Note: the PDK is modified. The flow below ran on IHP SG13G2 with a modified .lib file, in which the cells' delays, pin capacitances and power were randomly rescaled. The results are therefore not those of the original IHP SG13G2. The other PDK files (.lef, .gds, wire RC) are unchanged.

File: src/rtl/mem_access_stage_pkg.sv
// mem_access_stage_pkg: shared access-size encodings, FSM states and lane count for the memory stage
package mem_access_stage_pkg;
    localparam int NUM_LANES = 8;
    localparam logic [2:0] LS_B  = 3'd0;
    localparam logic [2:0] LS_H  = 3'd1;
    localparam logic [2:0] LS_W  = 3'd2;
    localparam logic [2:0] LS_D  = 3'd3;
    localparam logic [2:0] LS_BU = 3'd4;
    localparam logic [2:0] LS_HU = 3'd5;
    localparam logic [2:0] LS_WU = 3'd6;
    typedef enum logic {IDLE, WAIT_RSP} state_t;
endpackage

File: src/rtl/mem_access_stage_load_store_align.sv
// load_store_align: byte-lane placement of store data, alignment check and load extraction/extension
module load_store_align
    import mem_access_stage_pkg::*;
#(
    parameter int DATA_WIDTH = 64
) (
    input  logic [2:0]            i_off,
    input  logic [2:0]            i_func3,
    input  logic                  i_mem_op,
    input  logic                  i_store,
    input  logic [DATA_WIDTH-1:0] i_store_data,
    input  logic [DATA_WIDTH-1:0] i_load_word,
    output logic [NUM_LANES-1:0]  o_be,
    output logic [DATA_WIDTH-1:0] o_wdata,
    output logic                  o_misaligned,
    output logic [DATA_WIDTH-1:0] o_load_data
);
    // func3[1:0] is the size (b/h/w/d) for both signed and unsigned forms; func3[2] selects zero-extension
    logic [1:0]            size;
    logic                  sgn;
    logic [DATA_WIDTH-1:0] sh;
    always_comb begin
        size         = i_func3[1:0];
        sgn          = ~i_func3[2];
        o_misaligned = i_mem_op & ((size == LS_H[1:0] & i_off[0]) |
                                   (size == LS_W[1:0] & |i_off[1:0]) |
                                   (size == LS_D[1:0] & |i_off));
        o_be         = ~i_store              ? 8'hFF :
                       size == LS_B[1:0]     ? 8'h01 << i_off :
                       size == LS_H[1:0]     ? 8'h03 << i_off :
                       size == LS_W[1:0]     ? 8'h0F << i_off : 8'hFF;
        o_wdata      = size == LS_B[1:0] ? {(DATA_WIDTH/8){i_store_data[7:0]}} :
                       size == LS_H[1:0] ? {(DATA_WIDTH/16){i_store_data[15:0]}} :
                       size == LS_W[1:0] ? {(DATA_WIDTH/32){i_store_data[31:0]}} : i_store_data;
        sh           = i_load_word >> {i_off, 3'b000};
        o_load_data  = size == LS_B[1:0] ? {{(DATA_WIDTH-8){sgn & sh[7]}}, sh[7:0]} :
                       size == LS_H[1:0] ? {{(DATA_WIDTH-16){sgn & sh[15]}}, sh[15:0]} :
                       size == LS_W[1:0] ? {{(DATA_WIDTH-32){sgn & sh[31]}}, sh[31:0]} : sh;
    end
endmodule

File: src/rtl/mem_access_stage.sv
// mem_access_stage: data-memory handshake, stall generation and writeback pipeline register
module mem_access_stage
    import mem_access_stage_pkg::*;
#(
    parameter int ADDR_WIDTH = 64,
    parameter int DATA_WIDTH = 64,
    parameter int REG_ADDR_W = 5
) (
    input  logic                  i_clk,
    input  logic                  i_arst,
    input  logic [DATA_WIDTH-1:0] i_alu_result,
    input  logic [DATA_WIDTH-1:0] i_write_data,
    input  logic [2:0]            i_func3,
    input  logic                  i_mem_we,
    input  logic                  i_load_instr,
    input  logic                  i_reg_we,
    input  logic [REG_ADDR_W-1:0] i_rd_addr,
    input  logic [2:0]            i_result_src,
    input  logic [ADDR_WIDTH-1:0] i_pc_plus4,
    input  logic [ADDR_WIDTH-1:0] i_pc_target,
    input  logic [DATA_WIDTH-1:0] i_imm_ext,
    output logic                  o_dmem_req_valid,
    input  logic                  i_dmem_req_ready,
    output logic [ADDR_WIDTH-1:0] o_dmem_addr,
    output logic                  o_dmem_we,
    output logic [DATA_WIDTH-1:0] o_dmem_wdata,
    output logic [NUM_LANES-1:0]  o_dmem_be,
    input  logic                  i_dmem_rsp_valid,
    input  logic [DATA_WIDTH-1:0] i_dmem_rsp_data,
    output logic                  o_stall,
    output logic                  o_misaligned,
    output logic [DATA_WIDTH-1:0] o_read_data,
    output logic [DATA_WIDTH-1:0] o_alu_result,
    output logic [DATA_WIDTH-1:0] o_imm_ext,
    output logic [ADDR_WIDTH-1:0] o_pc_plus4,
    output logic [ADDR_WIDTH-1:0] o_pc_target,
    output logic [2:0]            o_result_src,
    output logic                  o_reg_we,
    output logic [REG_ADDR_W-1:0] o_rd_addr
);
    state_t                state_q, state_d;
    logic [DATA_WIDTH-1:0] read_data_q, read_data_d, alu_result_q, alu_result_d, imm_ext_q, imm_ext_d;
    logic [ADDR_WIDTH-1:0] pc_plus4_q, pc_plus4_d, pc_target_q, pc_target_d;
    logic [2:0]            result_src_q, result_src_d;
    logic                  reg_we_q, reg_we_d;
    logic [REG_ADDR_W-1:0] rd_addr_q, rd_addr_d;
    logic                  mem_op, access, idle;
    logic [DATA_WIDTH-1:0] load_data;

    load_store_align #(.DATA_WIDTH(DATA_WIDTH)) u_align (
        .i_off        (i_alu_result[2:0]),
        .i_func3      (i_func3),
        .i_mem_op     (mem_op),
        .i_store      (i_mem_we),
        .i_store_data (i_write_data),
        .i_load_word  (i_dmem_rsp_data),
        .o_be         (o_dmem_be),
        .o_wdata      (o_dmem_wdata),
        .o_misaligned (o_misaligned),
        .o_load_data  (load_data)
    );

    always_comb begin
        mem_op           = i_mem_we | i_load_instr;
        access           = mem_op & ~o_misaligned;
        idle             = state_q == IDLE;
        o_dmem_req_valid = idle & access;
        o_dmem_addr      = {i_alu_result[ADDR_WIDTH-1:3], 3'b000};
        o_dmem_we        = i_mem_we;
        o_stall          = idle ? access & ~(i_dmem_req_ready & i_mem_we) : ~i_dmem_rsp_valid;
        // a store wins if both flags are set; only an accepted load waits for a response
        state_d          = idle ? ((access & i_dmem_req_ready & ~i_mem_we) ? WAIT_RSP : IDLE)
                                : (i_dmem_rsp_valid ? IDLE : WAIT_RSP);
        reg_we_d         = i_reg_we & ~o_misaligned & ~o_stall;
        read_data_d      = (~idle & i_load_instr) ? load_data : '0;
        alu_result_d     = i_alu_result;
        imm_ext_d        = i_imm_ext;
        pc_plus4_d       = i_pc_plus4;
        pc_target_d      = i_pc_target;
        result_src_d     = i_result_src;
        rd_addr_d        = i_rd_addr;
    end

    always_ff @(posedge i_clk or posedge i_arst) begin
        if (i_arst) begin
            state_q      <= IDLE;
            read_data_q  <= '0;
            alu_result_q <= '0;
            imm_ext_q    <= '0;
            pc_plus4_q   <= '0;
            pc_target_q  <= '0;
            result_src_q <= '0;
            reg_we_q     <= 1'b0;
            rd_addr_q    <= '0;
        end else begin
            state_q      <= state_d;
            read_data_q  <= read_data_d;
            alu_result_q <= alu_result_d;
            imm_ext_q    <= imm_ext_d;
            pc_plus4_q   <= pc_plus4_d;
            pc_target_q  <= pc_target_d;
            result_src_q <= result_src_d;
            reg_we_q     <= reg_we_d;
            rd_addr_q    <= rd_addr_d;
        end
    end

    assign o_read_data  = read_data_q;
    assign o_alu_result = alu_result_q;
    assign o_imm_ext    = imm_ext_q;
    assign o_pc_plus4   = pc_plus4_q;
    assign o_pc_target  = pc_target_q;
    assign o_result_src = result_src_q;
    assign o_reg_we     = reg_we_q;
    assign o_rd_addr    = rd_addr_q;
endmodule

File: config.mk
export PLATFORM = ihp-sg13g2
export DESIGN_NAME = mem_access_stage
export DESIGN_NICKNAME = d
export VERILOG_FILES = /design/src/rtl/mem_access_stage_pkg.sv /design/src/rtl/mem_access_stage_load_store_align.sv /design/src/rtl/mem_access_stage.sv
export SDC_FILE = /design/constraint.sdc
export NUM_CORES = 1
export LEC_CHECK = 0
export BUFFER_PORTS_ARGS = -buffer_cell sg13g2_buf_2
export CORE_AREA = 20 20 275 278
export DETAILED_ROUTE_END_ITERATION = 10
export DIE_AREA = 0 0 295 298
export LIB_FILES = /design/modified/sg13g2_stdcell_typ_1p20V_25C.lib
export PLACE_DENSITY = 0.74
export SYNTH_ARGS = -nofsm -noshare
export SYNTH_HDL_FRONTEND = slang
export SYNTH_HIERARCHICAL = 1
export SYNTH_SLANG_ARGS = --single-unit
File: constraint.sdc
create_clock -name i_clk -period 10.2 [get_ports i_clk]
set_input_delay 2.04 -clock i_clk [delete_from_list [all_inputs] [get_ports i_clk]]
set_output_delay 2.04 -clock i_clk [all_outputs]
set_load 0.05 [all_outputs]
File: ihp-sg13g2_excerpts/config.mk
# Excerpt of ihp-sg13g2/config.mk
# A value set with ?= is a default, which the design's own settings replace.
export DONT_USE_CELLS += \
sg13g2_lgcp_1 \
sg13g2_sighold \
sg13g2_slgcp_1 \
sg13g2_dfrbp_2
export IO_PLACER_V ?= Metal2
export IO_PLACER_H ?= Metal3
export MIN_ROUTING_LAYER    ?= Metal2
export MAX_ROUTING_LAYER    ?= Metal5
File: ihp-sg13g2_excerpts/tech.lef
# Excerpt of ihp-sg13g2/lef/sg13g2_tech.lef
LAYER Metal2
  TYPE ROUTING ;
  DIRECTION VERTICAL ;
  PITCH 0.48 ;
  WIDTH 0.20 ;
END Metal2
LAYER Metal3
  TYPE ROUTING ;
  DIRECTION HORIZONTAL ;
  PITCH 0.42 ;
  WIDTH 0.20 ;
END Metal3
LAYER Metal4
  TYPE ROUTING ;
  DIRECTION VERTICAL ;
  PITCH 0.48 ;
  WIDTH 0.20 ;
END Metal4
LAYER Metal5
  TYPE ROUTING ;
  DIRECTION HORIZONTAL ;
  PITCH 0.42 ;
  WIDTH 0.20 ;
END Metal5
# Excerpt of ihp-sg13g2/lef/sg13g2_stdcell.lef
SITE CoreSite
  CLASS CORE ;
  SIZE 0.48 BY 3.78 ;
END CoreSite
File: ihp-sg13g2_excerpts/setRC.tcl
# Excerpt of ihp-sg13g2/setRC.tcl
# Resistance in kohm and capacitance in pF, per um of wire. Final timing uses extracted values instead.
set_layer_rc -layer Metal2 -resistance 2.53519E-03 -capacitance 1.69121E-04
set_layer_rc -layer Metal3 -resistance 1.54329E-03 -capacitance 1.82832E-04
set_layer_rc -layer Metal4 -resistance 6.31424E-04 -capacitance 1.66454E-04
set_layer_rc -layer Metal5 -resistance 6.84051E-04 -capacitance 8.57431E-05
set_wire_rc -signal -resistance 2.07259E-03 -capacitance 1.73072E-04
set_wire_rc -clock -resistance 2.48603E-03 -capacitance 1.44812E-04
File: ihp-sg13g2_excerpts/modified/cells.lib
/* modified .lib: these are not the original PDK's values */
/* Excerpt of the modified library that the flow read. It holds, for a selection of cell families,
   the type with the most total area after synthesis. It also covers part of the worst setup path
   after layout. Delay tables are given for some arcs of that path, cut to the rows and columns near
   its slews and loads. Where several tables fit an arc's edges, the slowest sets its delay; tables
   that set no delay on this path are left out. The other tables are samples, cut to their first
   index points. Everything else is left out. */
/* /design/modified/sg13g2_stdcell_typ_1p20V_25C.lib (modified) */
library (sg13g2_stdcell_typ_1p20V_25C) {
  delay_model : table_lookup;
  capacitive_load_unit (1,pf);
  leakage_power_unit : "1pW";
  time_unit : "1ns";
  voltage_unit : "1V";
  input_threshold_pct_fall : 50;
  input_threshold_pct_rise : 50;
  nom_voltage : 1.2;
  output_threshold_pct_fall : 50;
  output_threshold_pct_rise : 50;
  slew_lower_threshold_pct_fall : 20;
  slew_lower_threshold_pct_rise : 20;
  slew_upper_threshold_pct_fall : 80;
  slew_upper_threshold_pct_rise : 80;
  power_lut_template (POWER_7x7ds1) {
    variable_1 : input_transition_time;
    variable_2 : total_output_net_capacitance;
  }
  lu_table_template (TIMING_DELAY_7x7ds1) {
    variable_1 : input_net_transition;
    variable_2 : total_output_net_capacitance;
  }
  power_lut_template (passive_POWER_7x1ds1) {
    variable_1 : input_transition_time;
  }
  cell (sg13g2_a21o_1) {
    area : 12.7008;
    pin (X) {
      direction : "output";
      function : "((A1*A2)+B1)";
      timing () {
        related_pin : "B1";
        timing_sense : positive_unate;
        timing_type : combinational;
        when : "(A1 * !A2)";
        cell_rise (TIMING_DELAY_7x7ds1) {
          index_1 ("0.0186, 0.0966, 0.174");
          index_2 ("0.001, 0.0234, 0.039");
          values ( \
            "0.0502492, 0.113223, 0.154331", \
            "0.0826012, 0.147057, 0.188294", \
            "0.10279, 0.169463, 0.210717" \
          );
        }
      }
    }
    pin (A1) {
      direction : "input";
      capacitance : 0.00241865;
      rise_capacitance : 0.00241188;
      fall_capacitance : 0.00242542;
    }
    pin (A2) {
      direction : "input";
      capacitance : 0.00249853;
      rise_capacitance : 0.00253774;
      fall_capacitance : 0.00245932;
    }
    pin (B1) {
      direction : "input";
      capacitance : 0.00234215;
      rise_capacitance : 0.0023994;
      fall_capacitance : 0.00228491;
    }
  }
  cell (sg13g2_a22oi_1) {
    area : 10.8486;
    cell_leakage_power : 222.184;
    pin (Y) {
      direction : "output";
      function : "!((A1*A2)+(B1*B2))";
    }
    pin (A1) {
      direction : "input";
      capacitance : 0.00276221;
      rise_capacitance : 0.00274171;
      fall_capacitance : 0.00278272;
    }
    pin (A2) {
      direction : "input";
      capacitance : 0.00275516;
      rise_capacitance : 0.00280088;
      fall_capacitance : 0.00270945;
    }
    pin (B1) {
      direction : "input";
      capacitance : 0.0027037;
      rise_capacitance : 0.00282579;
      fall_capacitance : 0.00258162;
    }
    pin (B2) {
      direction : "input";
      capacitance : 0.0026837;
      rise_capacitance : 0.00274012;
      fall_capacitance : 0.00262728;
    }
  }
  cell (sg13g2_and2_1) {
    area : 9.072;
    cell_leakage_power : 162.38;
    pin (X) {
      direction : "output";
      function : "(A*B)";
      timing () {
        related_pin : "A";
        timing_sense : positive_unate;
        timing_type : combinational;
        cell_rise (TIMING_DELAY_7x7ds1) {
          index_1 ("0.0186, 0.0966");
          index_2 ("0.001, 0.0234, 0.039");
          values ( \
            "0.0616567, 0.125626, 0.16627", \
            "0.0915931, 0.156468, 0.197041" \
          );
        }
      }
    }
    pin (A) {
      direction : "input";
      capacitance : 0.00241543;
      rise_capacitance : 0.00241715;
      fall_capacitance : 0.0024137;
    }
    pin (B) {
      direction : "input";
      capacitance : 0.00240931;
      rise_capacitance : 0.00246002;
      fall_capacitance : 0.0023586;
    }
  }
  cell (sg13g2_buf_1) {
    area : 7.2576;
    cell_leakage_power : 207.396;
    pin (X) {
      direction : "output";
      function : "A";
      timing () {
        related_pin : "A";
        timing_sense : positive_unate;
        timing_type : combinational;
        cell_rise (TIMING_DELAY_7x7ds1) {
          index_1 ("0.0186, 0.0966, 0.174, 0.3294");
          index_2 ("0.0234, 0.039, 0.0648, 0.108");
          values ( \
            "0.134919, 0.185902, 0.270058, 0.410634", \
            "0.174597, 0.225664, 0.309687, 0.450478", \
            "0.199811, 0.250781, 0.334946, 0.475549", \
            "0.237164, 0.288038, 0.371822, 0.51226" \
          );
        }
      }
      internal_power () {
        related_pin : "A";
        rise_power (POWER_7x7ds1) {
          index_1 ("0.0186, 0.0966");
          index_2 ("0.001, 0.0234");
          values ( \
            "0.00531441, 0.00569571", \
            "0.00506204, 0.00537457" \
          );
        }
      }
    }
    pin (A) {
      direction : "input";
      capacitance : 0.00255763;
      rise_capacitance : 0.00259078;
      fall_capacitance : 0.00252448;
    }
  }
  cell (sg13g2_buf_2) {
    area : 9.072;
    pin (X) {
      direction : "output";
      function : "A";
      timing () {
        related_pin : "A";
        timing_sense : positive_unate;
        timing_type : combinational;
        cell_rise (TIMING_DELAY_7x7ds1) {
          index_1 ("0.0186, 0.0966");
          index_2 ("0.001, 0.0468, 0.078");
          values ( \
            "0.0655999, 0.147656, 0.198861", \
            "0.109405, 0.192726, 0.243875" \
          );
        }
      }
    }
    pin (A) {
      direction : "input";
      capacitance : 0.00295976;
      rise_capacitance : 0.00300919;
      fall_capacitance : 0.00291034;
    }
  }
  cell (sg13g2_dfrbpq_1) {
    area : 48.9888;
    cell_leakage_power : 454.359;
    pin (Q) {
      direction : "output";
      function : "IQ";
      timing () {
        related_pin : "CLK";
        timing_sense : non_unate;
        timing_type : rising_edge;
        cell_rise (TIMING_DELAY_7x7ds1) {
          index_1 ("0.0186, 0.0966, 0.174");
          index_2 ("0.001, 0.0234, 0.039");
          values ( \
            "0.187574, 0.265867, 0.317846", \
            "0.23266, 0.311642, 0.363761", \
            "0.263462, 0.3423, 0.394405" \
          );
        }
      }
    }
    pin (CLK) {
      direction : "input";
      capacitance : 0.00265889;
      rise_capacitance : 0.00285058;
      fall_capacitance : 0.00243526;
      internal_power () {
        rise_power (passive_POWER_7x1ds1) {
          index_1 ("0.0186, 0.0966, 0.174");
          values ( \
            "0.00850604, 0.00820859, 0.00822891" \
          );
        }
      }
    }
    pin (D) {
      direction : "input";
      capacitance : 0.00136284;
      rise_capacitance : 0.00135315;
      fall_capacitance : 0.00137253;
    }
    pin (RESET_B) {
      direction : "input";
      capacitance : 0.00488319;
      rise_capacitance : 0.00489273;
      fall_capacitance : 0.00487524;
    }
    ff (IQ,IQN) {
      clear : "RESET_B'";
      clocked_on : "CLK";
      next_state : "D";
    }
  }
  cell (sg13g2_inv_1) {
    area : 5.4432;
    cell_leakage_power : 88.2045;
    pin (Y) {
      direction : "output";
      function : "!(A)";
      timing () {
        related_pin : "A";
        timing_sense : negative_unate;
        timing_type : combinational;
        cell_rise (TIMING_DELAY_7x7ds1) {
          index_1 ("0.0186, 0.0966");
          index_2 ("0.001, 0.0234, 0.039");
          values ( \
            "0.0257059, 0.106121, 0.160171", \
            "0.0497917, 0.159224, 0.215427" \
          );
        }
      }
    }
    pin (A) {
      direction : "input";
      capacitance : 0.0028101;
      rise_capacitance : 0.00286082;
      fall_capacitance : 0.0027594;
    }
  }
  cell (sg13g2_mux2_1) {
    area : 18.144;
    cell_leakage_power : 283.29;
    pin (X) {
      direction : "output";
      function : "(!S*A0)+(S*A1)";
      timing () {
        related_pin : "A0";
        timing_sense : positive_unate;
        timing_type : combinational;
        cell_rise (TIMING_DELAY_7x7ds1) {
          index_1 ("0.0186, 0.0966, 0.174");
          index_2 ("0.001, 0.0234, 0.039");
          values ( \
            "0.0917597, 0.173782, 0.225339", \
            "0.133007, 0.215416, 0.267085", \
            "0.161076, 0.244522, 0.296357" \
          );
        }
      }
      internal_power () {
        related_pin : "S";
        rise_power (POWER_7x7ds1) {
          index_1 ("0.0186, 0.0966");
          index_2 ("0.001, 0.0234, 0.039");
          values ( \
            "0.00680758, 0.00709303, 0.00711365", \
            "0.00673907, 0.00701005, 0.00705385" \
          );
        }
      }
    }
    pin (A0) {
      direction : "input";
      capacitance : 0.00250249;
      rise_capacitance : 0.00254071;
      fall_capacitance : 0.00246427;
    }
    pin (A1) {
      direction : "input";
      capacitance : 0.00259615;
      rise_capacitance : 0.00263421;
      fall_capacitance : 0.00255809;
    }
    pin (S) {
      direction : "input";
      capacitance : 0.00454528;
      rise_capacitance : 0.00458693;
      fall_capacitance : 0.00450363;
    }
  }
  cell (sg13g2_nand3_1) {
    area : 9.072;
    cell_leakage_power : 100.263;
    pin (Y) {
      direction : "output";
      function : "!(A*B*C)";
      timing () {
        related_pin : "A";
        timing_sense : negative_unate;
        timing_type : combinational;
        cell_rise (TIMING_DELAY_7x7ds1) {
          index_1 ("0.0186, 0.0966");
          index_2 ("0.001, 0.0234");
          values ( \
            "0.0348413, 0.121567", \
            "0.0670401, 0.18002" \
          );
        }
      }
    }
    pin (A) {
      direction : "input";
      capacitance : 0.0038013;
      rise_capacitance : 0.00384878;
      fall_capacitance : 0.00375382;
    }
    pin (B) {
      direction : "input";
      capacitance : 0.00397253;
      rise_capacitance : 0.00411168;
      fall_capacitance : 0.00383337;
    }
    pin (C) {
      direction : "input";
      capacitance : 0.0039325;
      rise_capacitance : 0.00409233;
      fall_capacitance : 0.00377268;
    }
  }
  cell (sg13g2_nor2_1) {
    area : 7.2576;
    cell_leakage_power : 135.165;
    pin (Y) {
      direction : "output";
      function : "!(A+B)";
      timing () {
        related_pin : "A";
        timing_sense : negative_unate;
        timing_type : combinational;
        cell_fall (TIMING_DELAY_7x7ds1) {
          index_1 ("0.174, 0.3294, 0.6408");
          index_2 ("0.001, 0.0234, 0.039");
          values ( \
            "0.0751596, 0.179269, 0.228318", \
            "0.0979606, 0.239616, 0.302075", \
            "0.128736, 0.328359, 0.413319" \
          );
        }
      }
    }
    pin (A) {
      direction : "input";
      capacitance : 0.00310149;
      rise_capacitance : 0.00307242;
      fall_capacitance : 0.00313056;
    }
    pin (B) {
      direction : "input";
      capacitance : 0.00297744;
      rise_capacitance : 0.00305263;
      fall_capacitance : 0.00290225;
    }
  }
  cell (sg13g2_nor3_1) {
    area : 9.072;
    pin (Y) {
      direction : "output";
      function : "!(A+B+C)";
      timing () {
        related_pin : "B";
        timing_sense : negative_unate;
        timing_type : combinational;
        cell_rise (TIMING_DELAY_7x7ds1) {
          index_1 ("0.0186, 0.0966, 0.174");
          index_2 ("0.001, 0.0234");
          values ( \
            "0.0806015, 0.305286", \
            "0.109026, 0.33775", \
            "0.127038, 0.3674" \
          );
        }
      }
    }
    pin (A) {
      direction : "input";
      capacitance : 0.0030712;
      rise_capacitance : 0.00302953;
      fall_capacitance : 0.00311286;
    }
    pin (B) {
      direction : "input";
      capacitance : 0.00308271;
      rise_capacitance : 0.0030729;
      fall_capacitance : 0.00309252;
    }
    pin (C) {
      direction : "input";
      capacitance : 0.00295674;
      rise_capacitance : 0.0030357;
      fall_capacitance : 0.00287777;
    }
  }
  cell (sg13g2_o21ai_1) {
    area : 9.072;
    cell_leakage_power : 177.296;
    pin (Y) {
      direction : "output";
      function : "!((A1+A2)*B1)";
      timing () {
        related_pin : "A1";
        timing_sense : negative_unate;
        timing_type : combinational;
        cell_rise (TIMING_DELAY_7x7ds1) {
          index_1 ("0.0186, 0.0966, 0.174");
          index_2 ("0.001, 0.0234");
          values ( \
            "0.0688467, 0.230336", \
            "0.0982087, 0.263713", \
            "0.117301, 0.292278" \
          );
        }
      }
    }
    pin (A1) {
      direction : "input";
      capacitance : 0.00367499;
      rise_capacitance : 0.00377596;
      fall_capacitance : 0.00357402;
    }
    pin (A2) {
      direction : "input";
      capacitance : 0.00364125;
      rise_capacitance : 0.00384502;
      fall_capacitance : 0.00343749;
    }
    pin (B1) {
      direction : "input";
      capacitance : 0.0034985;
      rise_capacitance : 0.00359659;
      fall_capacitance : 0.00340041;
    }
  }
  cell (sg13g2_or2_1) {
    area : 9.072;
    cell_leakage_power : 113.746;
    pin (X) {
      direction : "output";
      function : "(A+B)";
      timing () {
        related_pin : "A";
        timing_sense : positive_unate;
        timing_type : combinational;
        cell_rise (TIMING_DELAY_7x7ds1) {
          index_1 ("0.0186, 0.0966");
          index_2 ("0.001, 0.0234, 0.039");
          values ( \
            "0.06764, 0.146809, 0.198929", \
            "0.112236, 0.192034, 0.244217" \
          );
        }
      }
    }
    pin (A) {
      direction : "input";
      capacitance : 0.00266625;
      rise_capacitance : 0.00265604;
      fall_capacitance : 0.00267645;
    }
    pin (B) {
      direction : "input";
      capacitance : 0.00248089;
      rise_capacitance : 0.00253688;
      fall_capacitance : 0.00242489;
    }
  }
  cell (sg13g2_tielo) {
    area : 7.2576;
    cell_leakage_power : 66.5252;
    pin (L_LO) {
      direction : "output";
      function : "0";
    }
  }
}
# results with the modified .lib
==> Cells and area after synthesis, for the excerpt's cell types <==
{ "synth_cell_usage": {"columns": ["cell_type", "count", "total_area_um2"], "rows": [
  ["dfrbpq_1", 330, 16166.3],
  ["mux2_1", 129, 2340.6],
  ["buf_1", 105, 762.0],
  ["and2_1", 83, 753.0],
  ["o21ai_1", 59, 535.2],
  ["nand3_1", 53, 480.8],
  ["a22oi_1", 33, 358.0],
  ["nor2_1", 45, 326.6],
  ["buf_2", 19, 172.4],
  ["a21o_1", 11, 139.7],
  ["nor3_1", 14, 127.0],
  ["inv_1", 12, 65.3],
  ["or2_1", 4, 36.3],
  ["tielo", 1, 7.3],
  ["other types (14)", 135, 1965.0],
  ["all cells", 1033, 24235.5]
]} }

==> Cell delays on the worst setup path of the routed design <==
Extracted parasitics: loads include the wires, and delays are computed at the effective capacitance, not at the whole load.
{ "layout_launch": {"kind": "input -> output", "port_arrival_ns": 2.0400} }
{ "layout_path_arcs": {"columns": ["cell_type", "arc", "edge_in_out", "wire_delay_in_ns", "in_slew_ns", "fanout", "output_load_pF", "arc_delay_ns", "t_out_ns"], "rows": [
  ["buf_2", "A to X", "rise to rise", 0.0001, 0.0002, 7, 0.0396, 0.1235, 2.1636],
  ["buf_1", "A to X", "rise to rise", 0.0010, 0.1041, 6, 0.0309, 0.2015, 2.3660],
  ["buf_1", "A to X", "rise to rise", 0.0002, 0.1543, 5, 0.0240, 0.1952, 2.5614],
  ["buf_1", "A to X", "rise to rise", 0.0001, 0.1222, 5, 0.0288, 0.2002, 2.7617],
  ["buf_1", "A to X", "rise to rise", 0.0007, 0.1446, 8, 0.0532, 0.2870, 3.0494],
  ["buf_1", "A to X", "rise to rise", 0.0009, 0.2587, 8, 0.0438, 0.2863, 3.3365],
  ["nor2_1", "A to Y", "rise to fall", 0.0003, 0.2152, 2, 0.0076, 0.1150, 3.4518],
  ["nor3_1", "B to Y", "fall to rise", 0.0000, 0.0761, 1, 0.0057, 0.1489, 3.6008],
  ["a21o_1", "B1 to X", "rise to rise", 0.0001, 0.1276, 1, 0.0094, 0.1151, 3.7160],
  ["buf_2", "A to X", "rise to rise", 0.0002, 0.0521, 1, 0.0546, 0.1792, 3.8953]
]} }
{ "layout_path_end": {"t_arrival_ns": 3.8962, "required_ns": 8.1600, "slack_ns": 4.2638} }

# results with the modified .lib
==> results_dict.tcl <==
set metrics [dict create \
    final-setup-viol-count 0 \
    num_antenna_cells 0 \
    cap_violations 0 \
    final_core_util_pct 52.9 \
    multi_input_area_um2 6470 \
    nWellTaps 0 \
    drcViolationCount 0 \
    num-nets-final 2357 \
    worstPathArrival_ns 3.90 \
    ys.flop_type "dfrbpq_1" \
    drtIter0Drc 717 \
    ir_worst_vdd_v 0.00161 \
    cts.htree.levels 3 \
    synth_top_area_cell "dfrbpq_1" \
    hold_class "register to register" \
    area_delta_synth_final_pct 40.6 \
    post_cts_resized 0 \
    period_share_pct 58.2 \
    wl_per_cell_um 47.6 \
    vias 12100 \
    skew_ns 0.0106 \
    grt_pass1_wl_mm 122 \
    metal4_usage_pct 0.699 \
    core_area_um2 64400 \
    cp_data_required_time_ns 8.16 \
    hpwl_mm 77.7 \
    wl_mm 93.3 \
    grt-busiest-layer "Metal2" \
    fmax_ghz 0.168 \
    post-cts-setup-buffers 0 \
    critPathLaunchType "primary input" \
    cp-end-kind "primary output" \
    slowest_delay_ns 0.29 \
    first_pass_iters 5 \
    netlist-cell-type-count 28 \
    ant_nets 0 \
    avgViaCountPerCell 6.16 \
    start_util_pct 37.6 \
    drv_fanout 0 \
    leakage_uw 2.69 \
    metal2_usage_pct 30.6 \
    crit_family "buffers and inverters" \
    crit_start "i_func3[1]" \
    path_cells "buf_2, buf_1, buf_1, buf_1, buf_1, buf_1, nor2_1, nor3_1, a21o_1, buf_2" \
    slew_headroom_pct 76.0 \
    grtUsagemetal3_pct 21.9 \
    setup_tns_ns 0 \
    overflow 0 \
    worst_slew_pin_slew_ns 0.601 \
    synth.area.top_cells "dfrbpq_1 (67%), mux2_1 (9.7%), buf_1 (3.1%)" \
    worstHoldStart "state_q" \
    maxSlewViolCount 0 \
    cts_hold_buf 0 \
    clk_pin_slew_ns 0.03 \
    reg2reg_from "state_q" \
    numClockSinks 330 \
    cts_tree "built" \
    synth_area_um2 24200 \
    cts-root-buf "buf_8" \
    rows 67 \
    first_global_vias 12200 \
    die-area_um2 87900 \
    cp_max_fo 8 \
    rsz0062_at_grt "no" \
    grt_usage_pct 13.1 \
    avgSynthCellArea_um2 23.5 \
    grt_max_degree 9 \
    crit_type "primary input to primary output" \
    netlist.area_leader.share_pct 66.7 \
    drive_gt1_share_pct 47.3 \
    outcome "completed" \
    port_buffers 867 \
    period_minus_slack_ns 5.94 \
    regArea_um2 16200 \
    cp_num_buf_inv 7 \
    final_common_cell "buf_2" \
    clockBufferDepth 3 \
    yosys_warnings 4 \
    hold_viol 0 \
    die_h_um 298 \
    crit_slowest_cell "buf_1" \
    ys_seq_area_share_pct 66.7 \
    die_w_um 295 \
    cts_made_buffers 51 \
    antenna_found_initial 0 \
    final_cell_mix "buf_2 (867), dfrbpq_1 (330), buf_1 (146), mux2_1 (129), and2_1 (83)" \
    clkLatencyLatePin_ns 0.41 \
    postSynthCellCount 1033 \
    n_fill_cell 3316 \
    io_pins 871 \
    cp_common_cell "buf_1" \
    ys_seq_elements 330 \
    gp_congestion 0.618 \
    powerDensity_nw_per_um2 85.3 \
]
-- sequential cells by signal, summed over array words and instances (netlist names), 3 cells and up --
register      cells
o_result_src      3
o_pc_plus4       64
o_imm_ext        64
o_alu_result     64
o_rd_addr         5
o_pc_target      64
o_read_data      64
-- metrics by stage --
stage	std cells	setup WS [ns]	hold slack [ns]	area [um^2]	total power [uW]
after global placement	1902	4.41	0.417	31700	1800
final	1960	4.26	0.442	34100	2910
after floorplan	1035	1.03	0.379	24300	1670
after detailed placement	1902	4.33	0.433	31700	1800
after CTS	1960	4.33	0.440	34100	2910
after global routing	1960	4.18	0.501	34100	2970
-- synth_stat cells, drive strengths merged, types with 2 or more instances --
master / instances
dfrbpq: 330
buf: 146
mux2: 129
and2: 84
o21ai: 59
nand3: 53
nor2: 45
a22oi: 33
a21oi: 29
nor2b: 27
nand2b: 22
nor3: 15
nand2: 13
inv: 12
a21o: 11
mux4: 11
a221oi: 6
or2: 4
nand3b: 2
-- metal layers --
| layer | wire, um | up-vias | share of wire [%] |
|---|---|---|---|
| Metal5 | 160 | - | 0.17 |
| Metal4 | 3680 | 12 | 3.9 |
| Metal3 | 44600 | 418 | 48 |
| Metal2 | 44800 | 6078 | 48 |
| Metal1 | - | 5575 | - |
-- final cells by class --
| type | instances | area share (%) |
|---|---|---|
| multi-input cells | 544 | 19.0 |
| clock buffers | 58 | 7.14 |
| flip-flops and latches | 330 | 47.4 |
| inverters | 12 | 0.192 |
| repair buffers | 1013 | 26.2 |
| tie cells | 3 | 0.0639 |
-- power by group --
part / total, uW / switching (uW) / internal, uW
sequential: 1380 / 12.4 / 1360
clock: 1110 / 401 / 703
combinational: 426 / 296 / 129
total: 2910 / 709 / 2200
-- worst register-to-register path, stage delays in order (launching register included) --
cell	delay (ns)
dfrbpq_1	0.26
and2_2	0.20
buf_1	0.21
buf_1	0.21
buf_1	0.21
and2_1	0.13
-- cells by family (layout without fill, tap and decap cells) --
group / Yosys count / in the layout / share of synthesized area, %
DFF: 330 / 330 / 66.7
and+or+nand+nor: 266 / 266 / 9.61
buffers and inverters: 158 / 1083 / 6.56
muxes: 140 / 140 / 11.4
AOI/OAI and AO/OA: 138 / 138 / 5.71
other: 1 / 3 / 0.0299
-- worst paths after layout --
| kind | end | slack (ns) | cells after the start |
|---|---|---|---|
| min | state_q | 0.44 | 2 |
| max reg2reg | o_read_data[41] | 8.84 | 5 |
| min in group asynchronous | o_alu_result[15] | 2.16 | 2 |
| max | o_dmem_wdata[47] | 4.26 | 10 |
| min reg2reg | state_q | 0.44 | 2 |
| max in group asynchronous | o_pc_target[36] | 6.05 | 9 |
No activity file was read; power rests on OpenSTA's default activity.
